===== src/rtl/issueque_int_if.sv =====
// Dispatch, CDB snoop and issue-side bus of the integer issue queue.
// The slave modport is the queue; the master modport is its environment.
interface issueque_int_if #(
    parameter int TAGW  = 6,
    parameter int DATAW = 32,
    parameter int OPW   = 6
);
    logic             dispatch_en;
    logic [OPW-1:0]   dispatch_opcode;
    logic [TAGW-1:0]  dispatch_rstag;
    logic [DATAW-1:0] dispatch_rsdata;
    logic             dispatch_rsvalid;
    logic [TAGW-1:0]  dispatch_rttag;
    logic [DATAW-1:0] dispatch_rtdata;
    logic             dispatch_rtvalid;
    logic [TAGW-1:0]  dispatch_rdtag;
    logic             issueque_full;
    logic             cdb_valid;
    logic [TAGW-1:0]  cdb_tag;
    logic [DATAW-1:0] cdb_data;
    logic             issueint_ready;
    logic [OPW-1:0]   issueint_opcode;
    logic [DATAW-1:0] issueint_rsdata;
    logic [DATAW-1:0] issueint_rtdata;
    logic [TAGW-1:0]  issueint_rdtag;
    logic             issueint_equeueint_done;

    modport slave (
        input  dispatch_en, dispatch_opcode, dispatch_rstag, dispatch_rsdata,
               dispatch_rsvalid, dispatch_rttag, dispatch_rtdata, dispatch_rtvalid,
               dispatch_rdtag, cdb_valid, cdb_tag, cdb_data, issueint_equeueint_done,
        output issueque_full, issueint_ready, issueint_opcode, issueint_rsdata,
               issueint_rtdata, issueint_rdtag
    );

    modport master (
        output dispatch_en, dispatch_opcode, dispatch_rstag, dispatch_rsdata,
               dispatch_rsvalid, dispatch_rttag, dispatch_rtdata, dispatch_rtvalid,
               dispatch_rdtag, cdb_valid, cdb_tag, cdb_data, issueint_equeueint_done,
        input  issueque_full, issueint_ready, issueint_opcode, issueint_rsdata,
               issueint_rtdata, issueint_rdtag
    );
endinterface


===== src/rtl/issueque_int.sv =====
// Integer issue queue: age-ordered compacting storage, CDB wakeup and
// oldest-ready selection toward the issue stage.
module issueque_int #(
    parameter int DEPTH = 4,
    parameter int TAGW  = 6,
    parameter int DATAW = 32,
    parameter int OPW   = 6
) (
    input  logic           clk,
    input  logic           reset,
    input  logic           flush,
    issueque_int_if.slave  bus
);
    localparam int CW = $clog2(DEPTH + 1);
    localparam int IW = $clog2(DEPTH);

    typedef struct packed {
        logic             vld;
        logic [OPW-1:0]   op;
        logic [TAGW-1:0]  rd;
        logic [TAGW-1:0]  rstag;
        logic [DATAW-1:0] rsdat;
        logic             rsv;
        logic [TAGW-1:0]  rttag;
        logic [DATAW-1:0] rtdat;
        logic             rtv;
    } ent_t;

    ent_t          ent_q [DEPTH];
    ent_t          ent_d [DEPTH];
    ent_t          ext   [DEPTH+1];
    ent_t          new_ent;
    ent_t          sel_e;
    logic [CW-1:0] count_q, count_d;
    logic [IW-1:0] sel_idx;
    logic          any_rdy;
    logic          full;
    logic          do_done;
    logic          do_disp;
    int            wr_idx;

    function automatic ent_t snoop(ent_t e, logic cv, logic [TAGW-1:0] ct,
                                   logic [DATAW-1:0] cd);
        ent_t r;
        r = e;
        if (cv && e.vld && !e.rsv && e.rstag == ct) begin
            r.rsv   = 1'b1;
            r.rsdat = cd;
        end
        if (cv && e.vld && !e.rtv && e.rttag == ct) begin
            r.rtv   = 1'b1;
            r.rtdat = cd;
        end
        return r;
    endfunction

    // Oldest ready entry wins; scanning downward leaves the lowest index.
    always_comb begin
        sel_idx = '0;
        any_rdy = 1'b0;
        for (int i = DEPTH - 1; i >= 0; i--) begin
            if (ent_q[i].vld && ent_q[i].rsv && ent_q[i].rtv) begin
                sel_idx = IW'(i);
                any_rdy = 1'b1;
            end
        end
    end

    assign sel_e               = ent_q[sel_idx];
    assign bus.issueint_ready  = any_rdy;
    assign bus.issueint_opcode = any_rdy ? sel_e.op    : '0;
    assign bus.issueint_rsdata = any_rdy ? sel_e.rsdat : '0;
    assign bus.issueint_rtdata = any_rdy ? sel_e.rtdat : '0;
    assign bus.issueint_rdtag  = any_rdy ? sel_e.rd    : '0;

    assign full              = (count_q == CW'(DEPTH));
    assign bus.issueque_full = full;
    assign do_done           = bus.issueint_equeueint_done && any_rdy;
    assign do_disp           = bus.dispatch_en && (!full || do_done);

    always_comb begin
        new_ent.vld   = 1'b1;
        new_ent.op    = bus.dispatch_opcode;
        new_ent.rd    = bus.dispatch_rdtag;
        new_ent.rstag = bus.dispatch_rstag;
        new_ent.rsdat = bus.dispatch_rsdata;
        new_ent.rsv   = bus.dispatch_rsvalid;
        new_ent.rttag = bus.dispatch_rttag;
        new_ent.rtdat = bus.dispatch_rtdata;
        new_ent.rtv   = bus.dispatch_rtvalid;
    end

    // Compaction: slots at or above the retired one take their younger
    // neighbour; the extra invalid slot feeds the top. Snoop follows the shift.
    always_comb begin
        for (int i = 0; i < DEPTH; i++) ext[i] = ent_q[i];
        ext[DEPTH] = '0;
        wr_idx = int'(count_q) - (do_done ? 1 : 0);
        for (int i = 0; i < DEPTH; i++) begin
            if (do_done && i >= int'(sel_idx))
                ent_d[i] = snoop(ext[i+1], bus.cdb_valid, bus.cdb_tag, bus.cdb_data);
            else
                ent_d[i] = snoop(ext[i], bus.cdb_valid, bus.cdb_tag, bus.cdb_data);
            if (do_disp && i == wr_idx)
                ent_d[i] = snoop(new_ent, bus.cdb_valid, bus.cdb_tag, bus.cdb_data);
            if (flush)
                ent_d[i].vld = 1'b0;
        end
        count_d = flush ? '0 : count_q + CW'(do_disp) - CW'(do_done);
    end

    always_ff @(posedge clk) begin
        if (reset) begin
            count_q <= '0;
            for (int i = 0; i < DEPTH; i++) ent_q[i].vld <= 1'b0;
        end else begin
            count_q <= count_d;
            ent_q   <= ent_d;
        end
    end
endmodule

===== src/flat_wrapper.sv =====
// flat-port wrapper written by rule: the top's interface ports become plain ports
module issueque_int_flat 
#(
    parameter int DEPTH = 4,
    parameter int TAGW  = 6,
    parameter int DATAW = 32,
    parameter int OPW   = 6
)
  (clk, reset, flush, bus_dispatch_en, bus_dispatch_opcode, bus_dispatch_rstag, bus_dispatch_rsdata, bus_dispatch_rsvalid, bus_dispatch_rttag, bus_dispatch_rtdata, bus_dispatch_rtvalid, bus_dispatch_rdtag, bus_cdb_valid, bus_cdb_tag, bus_cdb_data, bus_issueint_equeueint_done, bus_issueque_full, bus_issueint_ready, bus_issueint_opcode, bus_issueint_rsdata, bus_issueint_rtdata, bus_issueint_rdtag);
  issueque_int_if #(.TAGW(TAGW), .DATAW(DATAW), .OPW(OPW)) bus_i ();
  input  logic clk;
  input  logic reset;
  input  logic flush;
  input wire logic [$bits(bus_i.dispatch_en)-1:0] bus_dispatch_en;
  input wire logic [$bits(bus_i.dispatch_opcode)-1:0] bus_dispatch_opcode;
  input wire logic [$bits(bus_i.dispatch_rstag)-1:0] bus_dispatch_rstag;
  input wire logic [$bits(bus_i.dispatch_rsdata)-1:0] bus_dispatch_rsdata;
  input wire logic [$bits(bus_i.dispatch_rsvalid)-1:0] bus_dispatch_rsvalid;
  input wire logic [$bits(bus_i.dispatch_rttag)-1:0] bus_dispatch_rttag;
  input wire logic [$bits(bus_i.dispatch_rtdata)-1:0] bus_dispatch_rtdata;
  input wire logic [$bits(bus_i.dispatch_rtvalid)-1:0] bus_dispatch_rtvalid;
  input wire logic [$bits(bus_i.dispatch_rdtag)-1:0] bus_dispatch_rdtag;
  input wire logic [$bits(bus_i.cdb_valid)-1:0] bus_cdb_valid;
  input wire logic [$bits(bus_i.cdb_tag)-1:0] bus_cdb_tag;
  input wire logic [$bits(bus_i.cdb_data)-1:0] bus_cdb_data;
  input wire logic [$bits(bus_i.issueint_equeueint_done)-1:0] bus_issueint_equeueint_done;
  output wire logic [$bits(bus_i.issueque_full)-1:0] bus_issueque_full;
  output wire logic [$bits(bus_i.issueint_ready)-1:0] bus_issueint_ready;
  output wire logic [$bits(bus_i.issueint_opcode)-1:0] bus_issueint_opcode;
  output wire logic [$bits(bus_i.issueint_rsdata)-1:0] bus_issueint_rsdata;
  output wire logic [$bits(bus_i.issueint_rtdata)-1:0] bus_issueint_rtdata;
  output wire logic [$bits(bus_i.issueint_rdtag)-1:0] bus_issueint_rdtag;
  assign bus_i.dispatch_en = bus_dispatch_en;
  assign bus_i.dispatch_opcode = bus_dispatch_opcode;
  assign bus_i.dispatch_rstag = bus_dispatch_rstag;
  assign bus_i.dispatch_rsdata = bus_dispatch_rsdata;
  assign bus_i.dispatch_rsvalid = bus_dispatch_rsvalid;
  assign bus_i.dispatch_rttag = bus_dispatch_rttag;
  assign bus_i.dispatch_rtdata = bus_dispatch_rtdata;
  assign bus_i.dispatch_rtvalid = bus_dispatch_rtvalid;
  assign bus_i.dispatch_rdtag = bus_dispatch_rdtag;
  assign bus_i.cdb_valid = bus_cdb_valid;
  assign bus_i.cdb_tag = bus_cdb_tag;
  assign bus_i.cdb_data = bus_cdb_data;
  assign bus_i.issueint_equeueint_done = bus_issueint_equeueint_done;
  assign bus_issueque_full = bus_i.issueque_full;
  assign bus_issueint_ready = bus_i.issueint_ready;
  assign bus_issueint_opcode = bus_i.issueint_opcode;
  assign bus_issueint_rsdata = bus_i.issueint_rsdata;
  assign bus_issueint_rtdata = bus_i.issueint_rtdata;
  assign bus_issueint_rdtag = bus_i.issueint_rdtag;
  issueque_int #(.DEPTH(DEPTH), .TAGW(TAGW), .DATAW(DATAW), .OPW(OPW)) u_core (.clk(clk), .reset(reset), .flush(flush), .bus(bus_i));
endmodule

===== config.mk =====
export PLATFORM = ihp-sg13g2
export DESIGN_NAME = issueque_int_flat
export DESIGN_NICKNAME = d
export VERILOG_FILES = /design/src/rtl/issueque_int_if.sv /design/src/rtl/issueque_int.sv /design/src/flat_wrapper.sv
export SDC_FILE = /design/constraint.sdc
export NUM_CORES = 1
export LEC_CHECK = 0
export ABC_AREA = 1
export BUFFER_PORTS_ARGS = -buffer_cell sg13g2_buf_2
export CAP_MARGIN = 20
export CORE_MARGIN = 25
export CORE_UTILIZATION = 45
export CTS_BUF_LIST = sg13g2_buf_2
export DETAILED_ROUTE_END_ITERATION = 16
export PLACE_DENSITY = 0.66
export SYNTH_ARGS = -nofsm -noshare
export SYNTH_HDL_FRONTEND = slang
export SYNTH_SLANG_ARGS = --single-unit

===== constraint.sdc =====
create_clock -name clk -period 1.85 [get_ports clk]
set_clock_uncertainty 0.1 [all_clocks]
set_input_delay 0.0925 -clock clk [delete_from_list [all_inputs] [get_ports clk]]
set_output_delay 0.0925 -clock clk [all_outputs]
set_load 0.02 [all_outputs]

==> flow_metrics.py, run 1 <==
metrics = {
    "cells_and_area": {
        "layout-drive-gt1-share": 0.181,
        "nets": 5954,
        "syn_to_final_growth_pct": 39.2,
        "fin_cells": 5890,
        "fin_area_mm2": 0.0723,
        "n_antenna_cell": 0,
    },
    "worst_setup_path": {
        "crit_arrival_ps": 2170,
        "rr_worst_depth": 20,
        "critical_path_class": "flip-flop to output pin",
        "cp_max_fo": 5,
        "r2r_end": "u_core.ent_q[10]",
        "worstPathRequired_ps": 1660,
        "startpoint_type": "flip-flop",
        "endpoint_kind": "output pin",
        "ff2ff_setup_slack_ps": -250,
        "rr_startpoint": "u_core.ent_q[90]",
    },
    "route": {
        "routed_wl_mm": 169,
        "postRouteAntennaNets": 0,
        "drtIter0Drc": 2987,
        "dr.pass1.iters": 5,
        "vias": 35300,
        "drc": 0,
        "viasPerCell": 6.00,
        "routedWlPerCell_um": 28.8,
    },
    "timing": {
        "setup_viol": 295,
        "setup_tns_ps": -45140,
        "worstMarginPinSlew_ps": 364,
        "period_minus_slack_ps": 2360,
        "hold_viol": 0,
        "slew_headroom": 0.855,
        "rsz0062_at_grt": "yes",
        "drv_slew": 0,
        "setup_ws_ps": -512,
        "max_freq_mhz": 423,
        "drv_fanout": 1,
        "fin_crit_sh": 1.28,
    },
    "placement": {
        "hpwl_mm": 127,
        "place_congestion": 0.550,
        "placed_cells": 5335,
        "placed_area_mm2": 0.0591,
        "pre_cts_slack_ps": -115,
        "port-buffer-count": 211,
    },
    "logic_synthesis": {
        "synth_comb_area_leader": "simple AND/OR/NAND/NOR gates",
        "ys_warn_count": 1,
        "synth_seq_cells": 367,
        "seq_area_frac_synth": 0.346,
        "muxShareOfSynthArea": 0,
        "synth_area_mm2": 0.0519,
        "synth-compound-area-share": 0.107,
        "synth_ff_type": "dfrbpq_1",
        "avgSynthCellArea_um2": 11.7,
        "yosysUniqueCellTypes": 33,
        "synth_xor_area_frac": 0.0126,
        "synth-simple-area-share": 0.429,
        "syn_inst": 4438,
    },
    "grt": {
        "grt_max_degree": 17,
        "overflow": 0,
        "grt_pass1_vias": 32300,
        "grt_pass1_wl_mm": 239,
        "antenna_found_initial": 1,
        "track_usage": 0.134,
    },
    "floorplanning": {
        "die_area_mm2": 0.152,
        "start_util": 0.455,
        "die_h_um": 390,
        "fp.coreArea_mm2": 0.114,
        "boundaryPins": 212,
        "rows": 89,
        "num_tap_cells": 0,
        "die_x_um": 390,
    },
    "worst_hold_path": {
        "min_path_cells": 6,
        "hold_start": "bus_cdb_data[4]",
        "whs_endpoint": "u_core.ent_q[5]",
        "worst_hold_path_type": "primary input to flip-flop",
    },
    "power": {
        "power_uw": 24000,
        "ir_worst_vdd_mv": 12.6,
        "pwr-share-clk": 0.163,
        "p_sw_uw": 6670,
        "p_int_uw": 17300,
        "powerDensity_mw_per_mm2": 332,
        "power_frac_comb": 0.252,
        "p_leak_uw": 3.15,
        "switching_share": 0.278,
        "p_seq_frac": 0.585,
    },
    "clocking": {
        "clockRootBuffer": "buf_2",
        "htreeDepth": 4,
        "cts_tree": "done",
        "cts_buffers": 114,
        "insertion_delay_ps": 710,
        "cts_max_path_buffers": 3,
        "clkTransAtPathRegs_ps": 60,
        "cts_sinks": 367,
    },
    "status": {
        "violations": "max-fanout violations, negative setup slack",
        "status": "complete, but fails checks",
    },
    "job": {
        "cap_violations": 0,
    },
}
[how the worst max path moves through the flow]
stage / slack [ps] / start / to / cells past startpoint
after floorplan: 200 / u_core.ent_q[0] / u_core.ent_q[76] / 20
after global placement: -80 / bus_cdb_tag[0] / u_core.ent_q[117] / 15
after detailed placement: -110 / bus_cdb_tag[0] / u_core.ent_q[118] / 15
after CTS: -540 / u_core.ent_q[312] / bus_issueint_rtdata[29] / 13
after global routing: -720 / u_core.ent_q[363] / bus_issueint_rtdata[0] / 13
final: -510 / u_core.ent_q[363] / bus_issueint_rsdata[7] / 13
[layout by cell type (no fill, tap or decap), types with 5 or more instances in the layout]
cell / count
nand3_1: 725
inv_1: 262
buf_2: 451
buf_1: 354
buf_16: 83
a21o_1: 9
xnor2_1: 14
nor3_1: 8
a21oi_2: 71
inv_8: 5
xor2_1: 31
tiehi: 367
nand2b_1: 110
o21ai_1: 125
buf_4: 59
nand2_2: 89
dlygate4sd3_1: 260
a221oi_1: 65
nor2_1: 311
inv_2: 27
buf_8: 208
nor2_2: 64
nor2b_1: 32
a22oi_1: 5
nand4_1: 6
nand2_1: 1471
a21oi_1: 293
dfrbpq_1: 365
[routing by layer]
| metal | part of all wire | wire length (um) | track usage |
|---|---|---|---|
| Metal2 | 0.49 | 83200 | 0.333 |
| Metal3 | 0.42 | 70700 | 0.209 |
| Metal4 | 0.088 | 14900 | 0.00754 |
| Metal5 | 0.0030 | 503 | 0.000555 |
[cell usage after synthesis (5+ instances only)]
cell / count / share of area
a221oi_1: 65 / 0.018
buf_8: 54 / 0.025
xor2_1: 31 / 0.0087
o21ai_1: 125 / 0.022
buf_2: 93 / 0.016
a21o_1: 9 / 0.0022
nor4_1: 8 / 0.0017
nor2_1: 372 / 0.052
nor2b_1: 34 / 0.0059
nand2_1: 1546 / 0.22
buf_4: 23 / 0.0064
nand2_2: 14 / 0.0029
buf_1: 214 / 0.030
dfrbpq_1: 367 / 0.35
nand2b_1: 110 / 0.019
nand4_1: 6 / 0.0013
inv_1: 232 / 0.024
a21oi_1: 363 / 0.063
a22oi_1: 5 / 0.0010
nand3_1: 725 / 0.13
nor3_1: 9 / 0.0016
xnor2_1: 14 / 0.0039
[metrics by stage]
step,utilization,hold slack [ps]
global route,0.634,2.91
CTS,0.584,1.11
detailed placement,0.518,178
floorplan,-,95.3
finish,0.634,102
global placement,0.518,174
[critical path: stages, from the launching register on]
cell	delay, ps
dfrbpq_1	200
nand3_1	150
nand2_2	60
buf_2	90
nor2_2	40
buf_8	90
buf_8	80
inv_8	30
buf_16	80
buf_16	80
buf_8	70
nand2_2	40
a221oi_1	280
buf_2	190
[logic make-up after synthesis]
family,Yosys count
XOR/XNOR,45
flip-flops,367
AO/OA/AOI/OAI,568
buffers and inverters,625
AND/OR/NAND/NOR,2832
other,1
[timing repair]
action,in CTS,in global routing
setup buffers,35,90
endpoints found under the setup margin,237,436
hold buffers,232,28
pin swaps,52,164
resized for setup,243,641
endpoints found under the hold margin,367,38
[registers in the layout, indices dropped and copies added, names as in the netlist]
name and count:
u_core.count_q 3, u_core.ent_q 364
[layout make-up]
class | instances | area, um^2
clock buffers | 129 | 1170
clock inverters | 57 | 343
fillers | 6114 | 41700
inverters | 239 | 1420
multi-input cells | 3445 | 29400
flip-flops and latches | 367 | 18000
tie cells | 367 | 2660
repair buffers | 1286 | 19300
[power by group through the flow]
stage | Combinational, uW | Sequential (uW) | Clock [uW]
2_1_floorplan | 3540 | 13800 | 0
6_report | 6040 | 14000 | 3910
4_1_cts | 5300 | 14000 | 3820
3_3_place_gp | 4820 | 14100 | 0
5_1_grt | 6620 | 14100 | 4230
3_5_place_dp | 4910 | 14100 | 0
Power figures use the tool's default switching activity.
==> run 2, diff against run 1 <==
--- a/config.mk
+++ b/config.mk
@@ -8,11 +8,13 @@
 export ABC_AREA = 1
 export BUFFER_PORTS_ARGS = -buffer_cell sg13g2_buf_2
 export CAP_MARGIN = 20
+export CELL_PAD_IN_SITES_DETAIL_PLACEMENT = 1
+export CELL_PAD_IN_SITES_GLOBAL_PLACEMENT = 2
 export CORE_MARGIN = 25
-export CORE_UTILIZATION = 45
+export CORE_UTILIZATION = 38
 export CTS_BUF_LIST = sg13g2_buf_2
 export DETAILED_ROUTE_END_ITERATION = 16
-export PLACE_DENSITY = 0.66
+export PLACE_DENSITY = 0.86
 export SYNTH_ARGS = -nofsm -noshare
 export SYNTH_HDL_FRONTEND = slang
 export SYNTH_SLANG_ARGS = --single-unit
==> run 2 against run 1 <==
Effect of this change: the flow still finishes with violations (max-fanout violations, negative setup slack); die area increased by 16%; total power increased by 1.6%; global-route usage decreased by 0.19 points; clock power increased by 2%; final area increased by 1.4%; utilization decreased by 9.3 points; first-iteration DRC count decreased by 8.5%; clock-buffer cell count unchanged; combinational power increased by 4.3%; flip-flop and latch count unchanged; sequential share of layout area decreased by 0.32 points; worst hold slack improved by 2.1 ps; critical endpoint is now bus_issueint_rtdata[27]; largest cell class unchanged.
==> flow_metrics.py, run 2 (synthesis gave the netlist of run 1 again) <==
metrics = {
    "worst_setup_path": {
        "slowest_stage": "a221oi_1",
        "critical_path_class": "flip-flop to output pin",
        "rr_worst_depth": 24,
        "path_cells": "nand3_1 -> inv_2 -> nor2_2 -> nor2_2 -> buf_8 -> buf_16 -> buf_8 -> buf_16 -> buf_8 -> a21oi_1 -> a221oi_1 -> buf_2",
        "crit_path_end": "bus_issueint_rtdata[27]",
        "rr_startpoint": "u_core.ent_q[91]",
        "worstPathRequired_ps": 1660,
        "critPathMaxStageDelay_ps": 220,
        "r2r_end": "u_core.count_q[0]",
        "cp-startpoint": "u_core.ent_q[91]",
        "startpoint_type": "flip-flop",
        "crit_arrival_ps": 2150,
        "cp_max_fo": 8,
        "crit_path_frequent_cell": "buf_8",
        "endpoint_kind": "output pin",
        "ff2ff_setup_slack_ps": -400,
    },
    "route": {
        "dr.pass1.iters": 5,
        "vias": 36000,
        "drc": 0,
        "wl_metal3_mm": 78.2,
        "routed_wl_mm": 198,
        "route.metal4.wl_mm": 14.5,
        "wl_metal2_mm": 105,
        "viasPerCell": 6.02,
        "postRouteAntennaNets": 0,
        "routedWlPerCell_um": 33.1,
        "drtIter0Drc": 2732,
    },
    "grt": {
        "grt_pass1_wl_mm": 269,
        "grtUsagemetal3": 0.198,
        "grt_util_metal4": 0.0104,
        "grt_max_degree": 17,
        "antenna_found_initial": 0,
        "track_usage": 0.133,
        "grt_util_metal2": 0.336,
        "grt_pass1_vias": 34500,
        "top_usage_layer": "Metal2",
        "overflow": 0,
    },
    "floorplanning": {
        "die_area_mm2": 0.176,
        "start_util": 0.384,
        "die_x_um": 420,
        "rows": 97,
        "fp.coreArea_mm2": 0.135,
        "die_h_um": 420,
        "num_tap_cells": 0,
        "boundaryPins": 212,
    },
    "timing": {
        "rsz0062_at_grt": "yes",
        "hold_viol": 0,
        "slew_headroom": 0.831,
        "drv_fanout": 1,
        "max_freq_mhz": 427,
        "worstMarginPinSlew_ps": 423,
        "period_minus_slack_ps": 2340,
        "setup_tns_ps": -104840,
        "fin_crit_sh": 1.27,
        "holdWs_ps": 104,
        "drv_slew": 0,
        "setup_ws_ps": -493,
        "setup_viol": 439,
    },
    "cells_and_area": {
        "regMostFlops": "u_core.ent_q",
        "nFillCells": 9951,
        "syn_to_final_growth_pct": 41.1,
        "layout_common_cells": "nand2_1, nand3_1, buf_2",
        "fin_area_mm2": 0.0733,
        "layout-drive-gt1-share": 0.195,
        "nets": 6044,
        "n_antenna_cell": 0,
        "largest_reg_flops": 364,
        "top_regs": "u_core.ent_q x364, u_core.count_q x3",
        "final_common_cell": "nand2_1",
    },
    "placement": {
        "hpwl_mm": 144,
        "pre_cts_slack_ps": -284,
        "place_congestion": 0.511,
        "placed_area_mm2": 0.0603,
        "port-buffer-count": 211,
    },
    "power": {
        "ir_worst_vdd_mv": 10.8,
        "p_leak_uw": 3.78,
        "power_uw": 24400,
        "powerDensity_mw_per_mm2": 333,
    },
    "job": {
        "cap_violations": 0,
    },
    "clocking": {
        "clockRootBuffer": "buf_2",
        "cts_sinks": 367,
        "clkTransAtPathRegs_ps": 60,
        "htreeDepth": 4,
        "cts_tree": "done",
        "cts_buffers": 117,
        "cts_max_path_buffers": 3,
        "insertion_delay_ps": 700,
    },
    "worst_hold_path": {
        "worst_hold_path_type": "primary input to flip-flop",
    },
    "status": {
        "violations": "max-fanout violations, negative setup slack",
        "status": "complete, but fails checks",
    },
}
==> run 2: metal layers <==
metal | up-vias | part of all wire
Metal5 | - | 0.00084
Metal4 | 35 | 0.073
Metal3 | 1488 | 0.40
Metal2 | 17100 | 0.53
Metal1 | 17300 | -
==> run 2: repair_timing <==
| action | 4_1_cts | 5_1_grt |
|---|---|---|
| setup endpoints to repair | 205 | 444 |
| resized for setup | 279 | 591 |
| setup buffers | 62 | 107 |
| hold buffers | 197 | 49 |
| endpoints found under the hold margin | 367 | 72 |
| pin swaps | 53 | 136 |
==> run 2: how the worst min path moves through the flow <==
| stage | start | endpoint | slack, ps | cells after the start |
|---|---|---|---|---|
| after floorplan | bus_dispatch_rdtag[0] | u_core.ent_q[78] | 100 | 2 |
| after global placement | u_core.ent_q[195] | u_core.ent_q[195] | 170 | 2 |
| after detailed placement | u_core.ent_q[195] | u_core.ent_q[195] | 180 | 2 |
| after CTS | bus_cdb_data[29] | u_core.ent_q[30] | 0.6 | 6 |
| after global routing | bus_dispatch_rtdata[10] | u_core.ent_q[193] | -20 | 7 |
| final | bus_cdb_tag[5] | u_core.ent_q[273] | 100 | 9 |
==> run 2: power breakdown <==
part / internal (uW) / switching, uW
Combinational: 2770 / 3530
Clock: 1450 / 2540
Sequential: 13100 / 993
Total: 17300 / 7060
==> run 2: layout make-up <==
type | instances | area [um^2] | area share
sequential | 367 | 18000 | 0.246
clock buffer | 129 | 1170 | 0.0160
timing repair buffer | 1373 | 19900 | 0.272
tie | 367 | 2660 | 0.0364
clock inverter | 51 | 301 | 0.00411
multi-input combinational | 3445 | 29700 | 0.406
inverter | 239 | 1460 | 0.0199
==> run 2: stage by stage <==
stage / std cells / util
5_1_grt: 5971 / 0.541
2_1_floorplan: 4804 / -
4_1_cts: 5836 / 0.498
3_3_place_gp: 5398 / 0.446
3_5_place_dp: 5402 / 0.446
6_report: 5971 / 0.541
==> run 2: critical path: cells and delay by family, from the launching register on <==
family | cells | cell delay [ps]
buf+inv | 7 | 660
compound gates | 2 | 300
simple gates | 3 | 310
flops | 1 | 200
